File: src/rtl/usr_seq_ctrl.sv
// Command sequencer for a universal shift register: LOAD / SHR / SHL / LOAD_SHL with a done pulse.
// Optional rotate fill is enabled by defining USR_SEQ_ROTATE_EN (adds the cmd_rot input).
module usr_seq_ctrl #(
    parameter int WIDTH = 4,
    parameter int CNT_W = 3
) (
    input  logic             clk,
    input  logic             reset,
    input  logic             cmd_valid,
    output logic             cmd_ready,
    input  logic [1:0]       cmd_op,
    input  logic [CNT_W-1:0] cmd_cnt,
    input  logic [WIDTH-1:0] cmd_data,
`ifdef USR_SEQ_ROTATE_EN
    input  logic             cmd_rot,
`endif
    input  logic             ser_in,
    output logic             ser_out,
    output logic             ser_out_valid,
    output logic             usr_s1,
    output logic             usr_s0,
    output logic [WIDTH-1:0] usr_i_par,
    output logic             usr_msb_in,
    output logic             usr_lsb_in,
    input  logic [WIDTH-1:0] usr_a_par,
    output logic             done,
    output logic [WIDTH-1:0] rsp_data
);

    localparam logic [1:0] OP_LOAD     = 2'b00;
    localparam logic [1:0] OP_SHR      = 2'b01;
    localparam logic [1:0] OP_SHL      = 2'b10;
    localparam logic [1:0] OP_LOAD_SHL = 2'b11;

    typedef enum logic [1:0] {
        S_IDLE  = 2'b00,
        S_LOAD  = 2'b01,
        S_SHIFT = 2'b10,
        S_DONE  = 2'b11
    } state_t;

    state_t           state;
    logic [1:0]       op_q;
    logic [WIDTH-1:0] data_q;
    logic [CNT_W-1:0] cnt_q;
    logic             rot_q;
    logic [CNT_W-1:0] cnt_clamped;
    logic             rot_in;

`ifdef USR_SEQ_ROTATE_EN
    assign rot_in = cmd_rot;
`else
    assign rot_in = 1'b0;
`endif

    assign cnt_clamped = (cmd_cnt > CNT_W'(WIDTH)) ? CNT_W'(WIDTH) : cmd_cnt;

    always_ff @(posedge clk or negedge reset) begin
        if (!reset) begin
            state  <= S_IDLE;
            op_q   <= '0;
            data_q <= '0;
            cnt_q  <= '0;
            rot_q  <= 1'b0;
        end else begin
            case (state)
                S_IDLE: begin
                    if (cmd_valid) begin
                        op_q   <= cmd_op;
                        data_q <= cmd_data;
                        cnt_q  <= cnt_clamped;
                        rot_q  <= rot_in;
                        if (cmd_op == OP_LOAD || cmd_op == OP_LOAD_SHL)
                            state <= S_LOAD;
                        else if (cnt_clamped != '0)
                            state <= S_SHIFT;
                        else
                            state <= S_DONE;
                    end
                end
                S_LOAD: begin
                    if (op_q == OP_LOAD_SHL && cnt_q != '0)
                        state <= S_SHIFT;
                    else
                        state <= S_DONE;
                end
                S_SHIFT: begin
                    cnt_q <= cnt_q - 1'b1;
                    // <= 1 rather than == 1 so a zero count can never wrap into a long shift
                    if (cnt_q <= CNT_W'(1))
                        state <= S_DONE;
                end
                S_DONE:  state <= S_IDLE;
                default: state <= S_IDLE;
            endcase
        end
    end

    always_comb begin
        cmd_ready     = 1'b0;
        usr_s1        = 1'b0;
        usr_s0        = 1'b0;
        usr_i_par     = '0;
        usr_msb_in    = 1'b0;
        usr_lsb_in    = 1'b0;
        ser_out       = 1'b0;
        ser_out_valid = 1'b0;
        done          = 1'b0;
        rsp_data      = '0;
        case (state)
            S_IDLE: cmd_ready = 1'b1;
            S_LOAD: begin
                usr_s1    = 1'b1;
                usr_s0    = 1'b1;
                usr_i_par = data_q;
            end
            S_SHIFT: begin
                ser_out_valid = 1'b1;
                if (op_q == OP_SHR) begin
                    usr_s0     = 1'b1;
                    ser_out    = usr_a_par[0];
                    usr_msb_in = rot_q ? usr_a_par[0] : ser_in;
                end else begin
                    usr_s1     = 1'b1;
                    ser_out    = usr_a_par[WIDTH-1];
                    usr_lsb_in = rot_q ? usr_a_par[WIDTH-1] : ser_in;
                end
            end
            S_DONE: begin
                done     = 1'b1;
                rsp_data = usr_a_par;
            end
            default: ;
        endcase
    end

endmodule

File: config.mk
export PLATFORM = asap7
export DESIGN_NAME = usr_seq_ctrl
export DESIGN_NICKNAME = d
export VERILOG_FILES = /design/src/rtl/usr_seq_ctrl.sv
export SDC_FILE = /design/constraint.sdc
export NUM_CORES = 1
export LEC_CHECK = 0
export BUFFER_PORTS_ARGS = -buffer_cell BUFx2_ASAP7_75t_R
export CORE_MARGIN = 1.5
export CORE_UTILIZATION = 49
export CORNER = BC
export CTS_CLUSTER_DIAMETER = 25
export DETAILED_ROUTE_END_ITERATION = 7
export PLACE_DENSITY = 0.89
export SETUP_SLACK_MARGIN = 15.0
export SLEW_MARGIN = 10
export SYNTH_ARGS = -nofsm -noshare
export SYNTH_HDL_FRONTEND = slang
export SYNTH_SLANG_ARGS = --single-unit
export TNS_END_PERCENT = 30
File: constraint.sdc
# times in ps, capacitances in fF
create_clock -name clk -period 156 [get_ports clk]
set_input_delay 15.6 -clock clk [delete_from_list [all_inputs] [get_ports clk]]
set_output_delay 15.6 -clock clk [all_outputs]
set_load 10 [all_outputs]
==> run summary, run 1 <==
Max_cap viols: 0
Final Max Slew Viols: 0
Final hold violation count: 0
Fillers: 104
Max frequency: 5620 MHz
Area leader, netlist: DFFASRHQNx1
Final Skew: 2.54 ps
TritonCTS buffer count: 3
CP Data Required Time: 140 ps
CP Launch Type: flip-flop
Crit-path max FO: 7
Crit path capture type: output port
Residual DRC count: 0
Synth Register Bits: 11
Area Overhead vs Synth: 66.5%
Post-layout net count: 168
Synthesized area per cell: 0.133 sq um
First-pass GRT wire length: 510 um
ANT cells: 0
Final WS setup: -21.9 ps
Clk Latency, worst-skew pair: 30 ps
Hold_ws: 0.877 ps
CTS H-tree depth: 1
Vias per cell: 6.04
DRT antenna net count: 0
Yosys warns: 1
DR pass1 iterations: 2
Worst Tran Pin Value: 45.7 ps
Kind of critical path: reg2out
Die Height: 7.81 um
Final min period: 178 ps
GRT Util Overall: 0.0660
Total number of vias: 1,112
Remaining Overflow, GRT: 0
WL final: 347 um
Worst-path clk slew: 17 ps
PwrDens: 70,100 nW/um^2
Post-synth cell types: 27
Synth area leaders: DFFASRHQNx1, AO21x1, NOR2x1
Post-synthesis sequential area ratio: 0.368
Cell area after synthesis: 11.3 sq um
Die ar.: 61.0 sq um
Cell Area, Placed: 15.3 sq um
Number of global-route vias before repair: 1,064
Post-Place Worst Slack: -0.264 ps
Initial core utilization: 0.520
Die Span X: 7.81 um
Synth top area share: 0.368
PortBufs: 32
Core area: 21.8 sq um
Final setup vio count: 20
Worst Path Arrival: 162 ps
Final Instance Area: 18.9 sq um
Max-slew headroom: 0.857
Rows: 17
RSZ-0062 raised after global routing: yes
Clk Tree Root Cell: BUFx2
GPL Wtd Cong: 0.498
Pin count of the biggest net entering global routing: 13
Share of cells above drive strength 1: 0.567
DRT iter0 DRCs: 6
Leak: 11.8 nW
Worst VDD drop: 23.5 mV
Clock sinks: 11
Max Root-Sink Buffers: 2
Mapped Cells: 85
Final Cycle Share: 1.14
Outcome: complete, but fails checks
Detailed Place HPWL: 215 um
Violated checks: setup timing
CTS tree: done
WL/cell: 1.89 um
Hold crit path type: in2reg
I/O pin total: 33
path summary, 6_finish.rpt:
kind,startpoint,to,slack (ps),cells past startpoint
worst max register to register,state[1]$_DFFE_PN0P_,cnt_q[2]$_DFFE_PN0P_,-10,6
worst min register to register,cnt_q[1]$_DFFE_PN0P_,cnt_q[1]$_DFFE_PN0P_,51,1
worst max-delay path,state[1]$_DFFE_PN0P_,rsp_data[2],-22,4
worst min-delay path,cmd_op[0],op_q[0]$_DFFE_PN0P_,0.9,2
max in group asynchronous,reset,cnt_q[0]$_DFFE_PN0P_,137,3
min in group asynchronous,reset,state[0]$_DFFE_PN0P_,6,3
metal layers:
metal	vias up	GRT usage	wire, um
M1	405	-	-
M2	582	0.128	109
M3	101	0.146	174
M4	24	0.0255	44
M5	0	0.0196	18
M6	0	0	0
M7	-	0	0
through the flow:
step	total power (W)	TNS (ps)	std cells	util
floorplan	0.000872	-6.11	95	-
global placement	0.000991	0	163	0.699
detailed placement	0.00100	-0.264	163	0.699
CTS	0.00124	-224	180	0.822
global route	0.00135	-368	184	0.866
finish	0.00132	-296	184	0.866
layout by cell type (no fill, tap or decap), types with 4 or more instances in the layout:
| master | Yosys | layout |
|---|---|---|
| AO21x1 | 11 | 11 |
| NOR2x1 | 11 | 10 |
| BUFx6f | 2 | 15 |
| TIEHIx1 | 1 | 11 |
| DFFASRHQNx1 | 11 | 11 |
| BUFx3 | 0 | 12 |
| AND2x4 | 0 | 4 |
| AND2x2 | 8 | 4 |
| INVx1 | 7 | 5 |
| AO21x2 | 4 | 4 |
| BUFx2 | 0 | 27 |
where the power goes:
part,switching (W),total [W],internal (W)
registers,0.0000678,0.000256,0.000188
logic,0.000523,0.000996,0.000472
clock network,0.0000374,0.0000715,0.0000340
worst max-delay path, cell delays in order, from the launching register on:
cell and delay (ps):
DFFASRHQNx1 56, BUFx6f 24, NOR2x2 15, AND2x2 19, BUFx6f 16
timing repair:
| item | in CTS | in global routing |
|---|---|---|
| endpoints found under the setup margin | 19 | 26 |
| hold buffers | 6 | 1 |
| resized for setup | 51 | 9 |
| endpoints found under the hold margin | 15 | 1 |
| setup buffers | 7 | 3 |
| pin swaps | 11 | 7 |
Yosys cell counts (all sizes together):
cell type and number:
AND2 8, AND3 5, AND4 3, AND5 1, AO21 15, AO22 1, AOI21 1, AOI22 1
BUF 3, DFFASRHQN 11, INV 9, NAND2 5, NAND3 1, NOR2 11, OA21 2, OA211 1
OAI21 3, OR3 1, OR4 1, TIEHI 1, XOR2 1
area by class of cell:
type	instances	area (sq um)	area share
Sequential cell	11	4.17	0.221
Timing Repair Buffer	54	5.82	0.308
Multi-Input combinational cell	61	6.58	0.348
Inverter	9	0.554	0.0293
Tap cell	34	0.991	0.0525
Clock buffer	4	0.292	0.0154
Tie cell	11	0.481	0.0255
state kept, by name, summed over array words and instances, names as in the netlist:
| signal | cells |
|---|---|
| op_q | 2 |
| cnt_q | 3 |
| state | 2 |
| data_q | 4 |
logic make-up (layout without fill, tap and decap cells):
group                     Yosys count  in the layout  share of synthesized area
AOI/OAI and AO/OA                  24             24                      0.216
xor gates and xnor gates            1              1                     0.0141
buffers and inverters              12             67                     0.0913
DFF                                11             11                      0.368
other                               1             11                    0.00386
and+or+nand+nor                    36             36                      0.307
No activity file was read; power rests on OpenSTA's default activity.
==> inputs of run 2 (changes only) <==
--- a/config.mk
+++ b/config.mk
@@ -11,8 +11,8 @@
 export CORNER = BC
 export CTS_CLUSTER_DIAMETER = 25
 export DETAILED_ROUTE_END_ITERATION = 7
-export PLACE_DENSITY = 0.89
-export SETUP_SLACK_MARGIN = 15.0
+export PLACE_DENSITY = 0.83
+export SETUP_SLACK_MARGIN = 20.0
 export SLEW_MARGIN = 10
 export SYNTH_ARGS = -nofsm -noshare
 export SYNTH_HDL_FRONTEND = slang
==> run 2 against run 1 <==
  * The run still ends with setup timing unresolved
  * Clock skew decreased by 0.56 ps
  * Register-to-register slack improved by 9.7 ps
  * Combinational power decreased by 4.9%
  * Non-clock buffer count unchanged
  * Final cell count unchanged
  * Critical endpoint is now usr_msb_in
  * Sequential power decreased by 4%
  * Sequential share of layout area increased by 0.67 points
  * Global-route usage decreased by 0.67 points
  * Via count decreased by 4.6%
  * Design area decreased by 2.9%
  * Critical path type unchanged
==> run summary, run 2 (synthesized netlist as in run 1, its figures left out) <==
Die Span X: 7.81 um
Kind of critical path: reg2out
Crit-path max FO: 5
CTS tree: done
DRT iter0 DRCs: 18
CP Launch Type: flip-flop
First-pass GRT wire length: 457 um
RSZ-0062 raised after global routing: yes
I/O pin total: 33
Crit path capture type: output port
Residual DRC count: 0
Fillers: 98
Biggest register: data_q
Clk Latency, worst-skew pair: 30 ps
Leak: 11.0 nW
WL final: 302 um
Final Cycle Share: 1.12
Finished Layout Cells: 184
Max_cap viols: 0
ANT cells: 0
Post-Place Worst Slack: 4.46 ps
Hold crit path type: in2async
WL/cell: 1.64 um
DRT antenna net count: 0
GRT Util Overall: 0.0593
Rows: 17
Max-slew headroom: 0.868
Setup TNS: -217 ps
Max Root-Sink Buffers: 2
Max reg flops: 4
Cell Area, Placed: 15.4 sq um
Max frequency: 5720 MHz
DR pass1 iterations: 2
Remaining Overflow, GRT: 0
CTS H-tree depth: 1
Final min period: 175 ps
Final hold violation count: 0
CP Data Required Time: 140 ps
Outcome: complete, but fails checks
Inst Count DP: 164
Total number of vias: 1,061
Worst Path Arrival: 159 ps
Pin count of the biggest net entering global routing: 13
GPL Wtd Cong: 0.487
Post-layout net count: 168
TritonCTS buffer count: 3
Violated checks: setup timing
Core Util, Final: 0.840
Core area: 21.8 sq um
Clk Tree Root Cell: BUFx2
Number of global-route vias before repair: 990
PwrDens: 69,000 nW/um^2
Biggest regs: data_q (4), cnt_q (3)
Worst-path clk slew: 16 ps
PortBufs: 32
Worst Tran Pin Value: 42.3 ps
Final setup vio count: 17
Worst VDD drop: 25.5 mV
Die Height: 7.81 um
Commonest non-fill, non-tap cell in the layout: BUFx2
Final WS setup: -18.7 ps
Most frequent cells in the layout: BUFx2, BUFx6f, BUFx3, DFFASRHQNx1, TIEHIx1
Initial core utilization: 0.520
Clock sinks: 11
Share of cells above drive strength 1: 0.573
Final Max Slew Viols: 0
Detailed Place HPWL: 206 um
Final Skew: 1.98 ps
Die ar.: 61.0 sq um
Area Overhead vs Synth: 61.6%
Vias per cell: 5.77
Final Instance Area: 18.3 sq um
[run 2: timing repair]
action | 4_1_cts | 5_1_grt
pin swaps | 4 | 4
hold buffers | 7 | 1
gates cloned | 0 | 0
resized for setup | 48 | 2
setup buffers | 5 | 3
endpoints found under the setup margin | 19 | 26
hold endpoints to repair | 16 | 1
[run 2: area by class of cell]
| cell class | instances | area (sq um) | area share |
|---|---|---|---|
| Timing Repair Buffer | 54 | 5.47 | 0.298 |
| Clock buffer | 4 | 0.292 | 0.0159 |
| Inverter | 9 | 0.554 | 0.0302 |
| Tap cell | 34 | 0.991 | 0.0541 |
| Multi-Input combinational cell | 61 | 6.37 | 0.348 |
| Sequential cell | 11 | 4.17 | 0.228 |
| Tie cell | 11 | 0.481 | 0.0263 |
[run 2: stage by stage]
step / power (W) / hold WS, ps
6_report: 0.00126 / 8.00
5_1_grt: 0.00130 / 8.32
4_1_cts: 0.00122 / 0.705
3_5_place_dp: 0.00101 / 20.0
3_3_place_gp: 0.00100 / 20.0
2_1_floorplan: 0.000877 / -1.30
[run 2: worst max-delay path, stage by stage (launching register included)]
cell and delay [ps]:
DFFASRHQNx1 43, BUFx6f 18, INVx5 6, NAND2x2 8
INVx4 7, AND4x2 27, BUFx6f 17
[run 2: path summary, 6_finish.rpt]
path                                 startpoint                    end  slack [ps]  cells after the start
max                        state[1]$_DFFE_PN0P_             usr_msb_in         -19                      6
min                                       reset   state[0]$_DFFE_PN0P_           8                      3
max reg2reg                state[0]$_DFFE_PN0P_   state[0]$_DFFE_PN0P_        -0.3                      6
min reg2reg                cnt_q[1]$_DFFE_PN0P_   cnt_q[1]$_DFFE_PN0P_          52                      1
max in group asynchronous                 reset   cnt_q[1]$_DFFE_PN0P_         136                      3
min in group clk                    cmd_data[3]  data_q[3]$_DFFE_PN0P_           8                      3
[run 2: layer usage]
metal  vias up  global-route usage  wire length, um
M7           -                   0                0
M2         555               0.119              102
M3          78               0.119              152
M5           0              0.0273               15
M1         405                   -                -
M4          23              0.0241               31
M6           0                   0                0
[run 2: where the power goes]
group	switching (W)	internal (W)	total, W
registers	0.0000573	0.000188	0.000245
logic	0.000509	0.000439	0.000947
clock network	0.0000375	0.0000340	0.0000716
total	0.000603	0.000661	0.00126
==> inputs of run 3 (changes only) <==
--- a/config.mk
+++ b/config.mk
@@ -5,13 +5,14 @@
 export SDC_FILE = /design/constraint.sdc
 export NUM_CORES = 1
 export LEC_CHECK = 0
+export ABC_AREA = 1
 export BUFFER_PORTS_ARGS = -buffer_cell BUFx2_ASAP7_75t_R
 export CORE_MARGIN = 1.5
-export CORE_UTILIZATION = 49
+export CORE_UTILIZATION = 51
 export CORNER = BC
 export CTS_CLUSTER_DIAMETER = 25
 export DETAILED_ROUTE_END_ITERATION = 7
-export PLACE_DENSITY = 0.83
+export PLACE_DENSITY = 0.85
 export SETUP_SLACK_MARGIN = 20.0
 export SLEW_MARGIN = 10
 export SYNTH_ARGS = -nofsm -noshare
==> run 3 against run 2 <==
  * The run still ends with setup timing unresolved
  * Count of clock-buffer cells in the layout is the same
  * Sequential power shrank 3%
  * Die area grew 3.6%
  * Register-to-register slack lost 9 ps
  * Worst hold slack lost 5.9 ps
  * Critical endpoint is now ser_out
  * Largest power group unchanged
==> run summary, run 3 <==
Final min period: 169 ps
ANT cells: 0
DRT iter0 DRCs: 39
WL/cell: 1.59 um
Worst Tran Pin Value: 47.5 ps
Sequential share of power: 0.169
Outcome: complete, but fails checks
Worst VDD drop: 34.7 mV
Commonest non-fill, non-tap cell in the layout: BUFx2
Synth top area share: 0.333
Cell area after synthesis: 12.5 sq um
Clock share of power: 0.077
Hold crit path type: in2reg
Area Overhead vs Synth: 58.4%
Cell Area, Placed: 16.5 sq um
Worst path cell trace: INVx1 -> NOR2x1 -> BUFx3 -> NAND2x1 -> AOI21x1 -> BUFx6f
Leak: 12.0 nW
First-pass GRT wire length: 526 um
Commonest cells in the netlist: NAND2x1, DFFASRHQNx1, INVx1
DRT antenna net count: 0
Die ar.: 63.2 sq um
Core area: 22.6 sq um
Post-synth cell types: 21
WL final: 311 um
Setup TNS: -206 ps
Vias per cell: 5.47
Remaining Overflow, GRT: 0
Max frequency: 5920 MHz
Clk Latency, worst-skew pair: 31 ps
Hold path startpoint: cmd_op[1]
DR pass1 iterations: 4
Total number of vias: 1,066
Max_cap viols: 0
Final Instance Area: 19.8 sq um
Detailed Place HPWL: 221 um
Kind of critical path: reg2out
Switching share of power: 0.493
Asr flop ratio synth: 1.00
PwrDens: 70,900 nW/um^2
Synthesized area per cell: 0.128 sq um
Max-slew headroom: 0.851
Clk Tree Root Cell: BUFx2
Biggest regs: data_q (4), cnt_q (3)
Final Max Slew Viols: 0
CTS tree: done
Crit path capture type: output port
Synth area leaders: DFFASRHQNx1, NAND2x1, OAI21x1
Rows: 17
Final hold violation count: 0
Number of global-route vias before repair: 1,102
Most frequent cells in the layout: BUFx2, BUFx6f, NAND2x1, BUFx3
Area leader, netlist: DFFASRHQNx1
WP buf/inv: 3
Mapped Cells: 98
GRT Util Overall: 0.0687
Worst-path clk slew: 16 ps
Crit-path max FO: 3
Worst Path Arrival: 153 ps
Die Span X: 7.95 um
GPL Wtd Cong: 0.486
I/O pin total: 33
Max reg flops: 4
NetSw: 0.000693 W
Initial core utilization: 0.555
Biggest register: data_q
Final WS setup: -12.8 ps
Yosys warns: 1
Die Height: 7.95 um
PortBufs: 32
Largest delay share family, worst path: buffers and inverters
Critical Path Start: op_q[1]$_DFFE_PN0P_
Pin count of the biggest net entering global routing: 14
Final Cycle Share: 1.08
Final setup vio count: 22
TritonCTS buffer count: 3
CTS H-tree depth: 1
CP max-delay cell: DFFASRHQNx1
Most frequent cell after synthesis: NAND2x1
CP Launch Type: flip-flop
Final Skew: 1.70 ps
Power share of the combinational group: 0.754
Post-layout net count: 179
Residual DRC count: 0
Share of cells above drive strength 1: 0.540
Max Root-Sink Buffers: 2
Fillers: 74
CP Data Required Time: 140 ps
Post-Place Worst Slack: 2.84 ps
Cell Int Power: 0.000713 W
RSZ-0062 raised after global routing: yes
Violated checks: setup timing
Worst R2R Start: state[0]$_DFFE_PN0P_
Synth Register Bits: 11
CP peak stage delay: 44 ps
Post-synthesis sequential area ratio: 0.333
Clock sinks: 11
Top_reg_cell synth: DFFASRHQNx1
run 3: power groups by stage:
stage	clock network, W	registers, W	logic (W)
after CTS	0.000108	0.000236	0.00104
after detailed placement	0	0.000252	0.000823
final	0.000108	0.000238	0.00106
after global placement	0	0.000250	0.000815
after global routing	0.000112	0.000240	0.00109
after floorplan	0	0.000228	0.000724
run 3: worst paths after layout:
check,endpoint,slack (ps),cells past startpoint
max reg2reg,cnt_q[0]$_DFFE_PN0P_,-10,6
min,op_q[1]$_DFFE_PN0P_,2,2
min in group asynchronous,data_q[3]$_DFFE_PN0P_,7,3
max,ser_out,-13,6
min reg2reg,data_q[2]$_DFFE_PN0P_,49,2
max in group asynchronous,cnt_q[1]$_DFFE_PN0P_,138,3
run 3: metal layers:
| metal | vias to the layer above | routed length [um] | global-route usage |
|---|---|---|---|
| M4 | 15 | 43 | 0.0203 |
| M3 | 77 | 158 | 0.147 |
| M5 | 2 | 12 | 0.0268 |
| M1 | 421 | - | - |
| M2 | 551 | 96 | 0.138 |
| M6 | 0 | 0 | 0 |
| M7 | - | 0 | 0 |
run 3: layout make-up:
| type | count | area, sq um | share of cell area |
|---|---|---|---|
| clock buffers | 4 | 0.452 | 0.0228 |
| well taps | 34 | 0.991 | 0.0500 |
| multi-input cells | 69 | 7.74 | 0.391 |
| tie cells | 11 | 0.481 | 0.0243 |
| inverters | 13 | 0.627 | 0.0316 |
| repair buffers | 53 | 5.35 | 0.270 |
| flip-flops and latches | 11 | 4.17 | 0.210 |
run 3: repair_timing:
action / CTS / global route
pin swaps: 10 / 3
hold buffers: 6 / 1
endpoints found under the setup margin: 27 / 27
setup buffers: 8 / 0
resized for setup: 53 / 3
hold endpoints to repair: 15 / 1
run 3: worst reg2reg max path: stages (launching register included):
cell and delay (ps):
DFFASRHQNx1 51, BUFx3 19, BUFx3 13, AND2x6 18, NAND2x2 26, OAI21x1 16
AOI21x1 9
run 3: cell families after synthesis:
| kind of cell | after synthesis | share of synthesized area |
|---|---|---|
| AO/OA/AOI/OAI | 23 | 0.199 |
| XOR/XNOR | 3 | 0.0385 |
| AND/OR/NAND/NOR | 43 | 0.337 |
| flip-flops | 11 | 0.333 |
| other | 1 | 0.00350 |
| buffers and inverters | 17 | 0.0886 |
run 3: stage by stage:
stage / hold WS, ps / utilization / cells / total power, W
2_1_floorplan: -1.30 / - / 108 / 0.000952
5_1_grt: 0.128 / 0.878 / 195 / 0.00145
3_5_place_dp: 20.4 / 0.730 / 176 / 0.00107
4_1_cts: 1.38 / 0.872 / 194 / 0.00139
6_report: 2.06 / 0.878 / 195 / 0.00141
3_3_place_gp: 20.4 / 0.730 / 176 / 0.00107
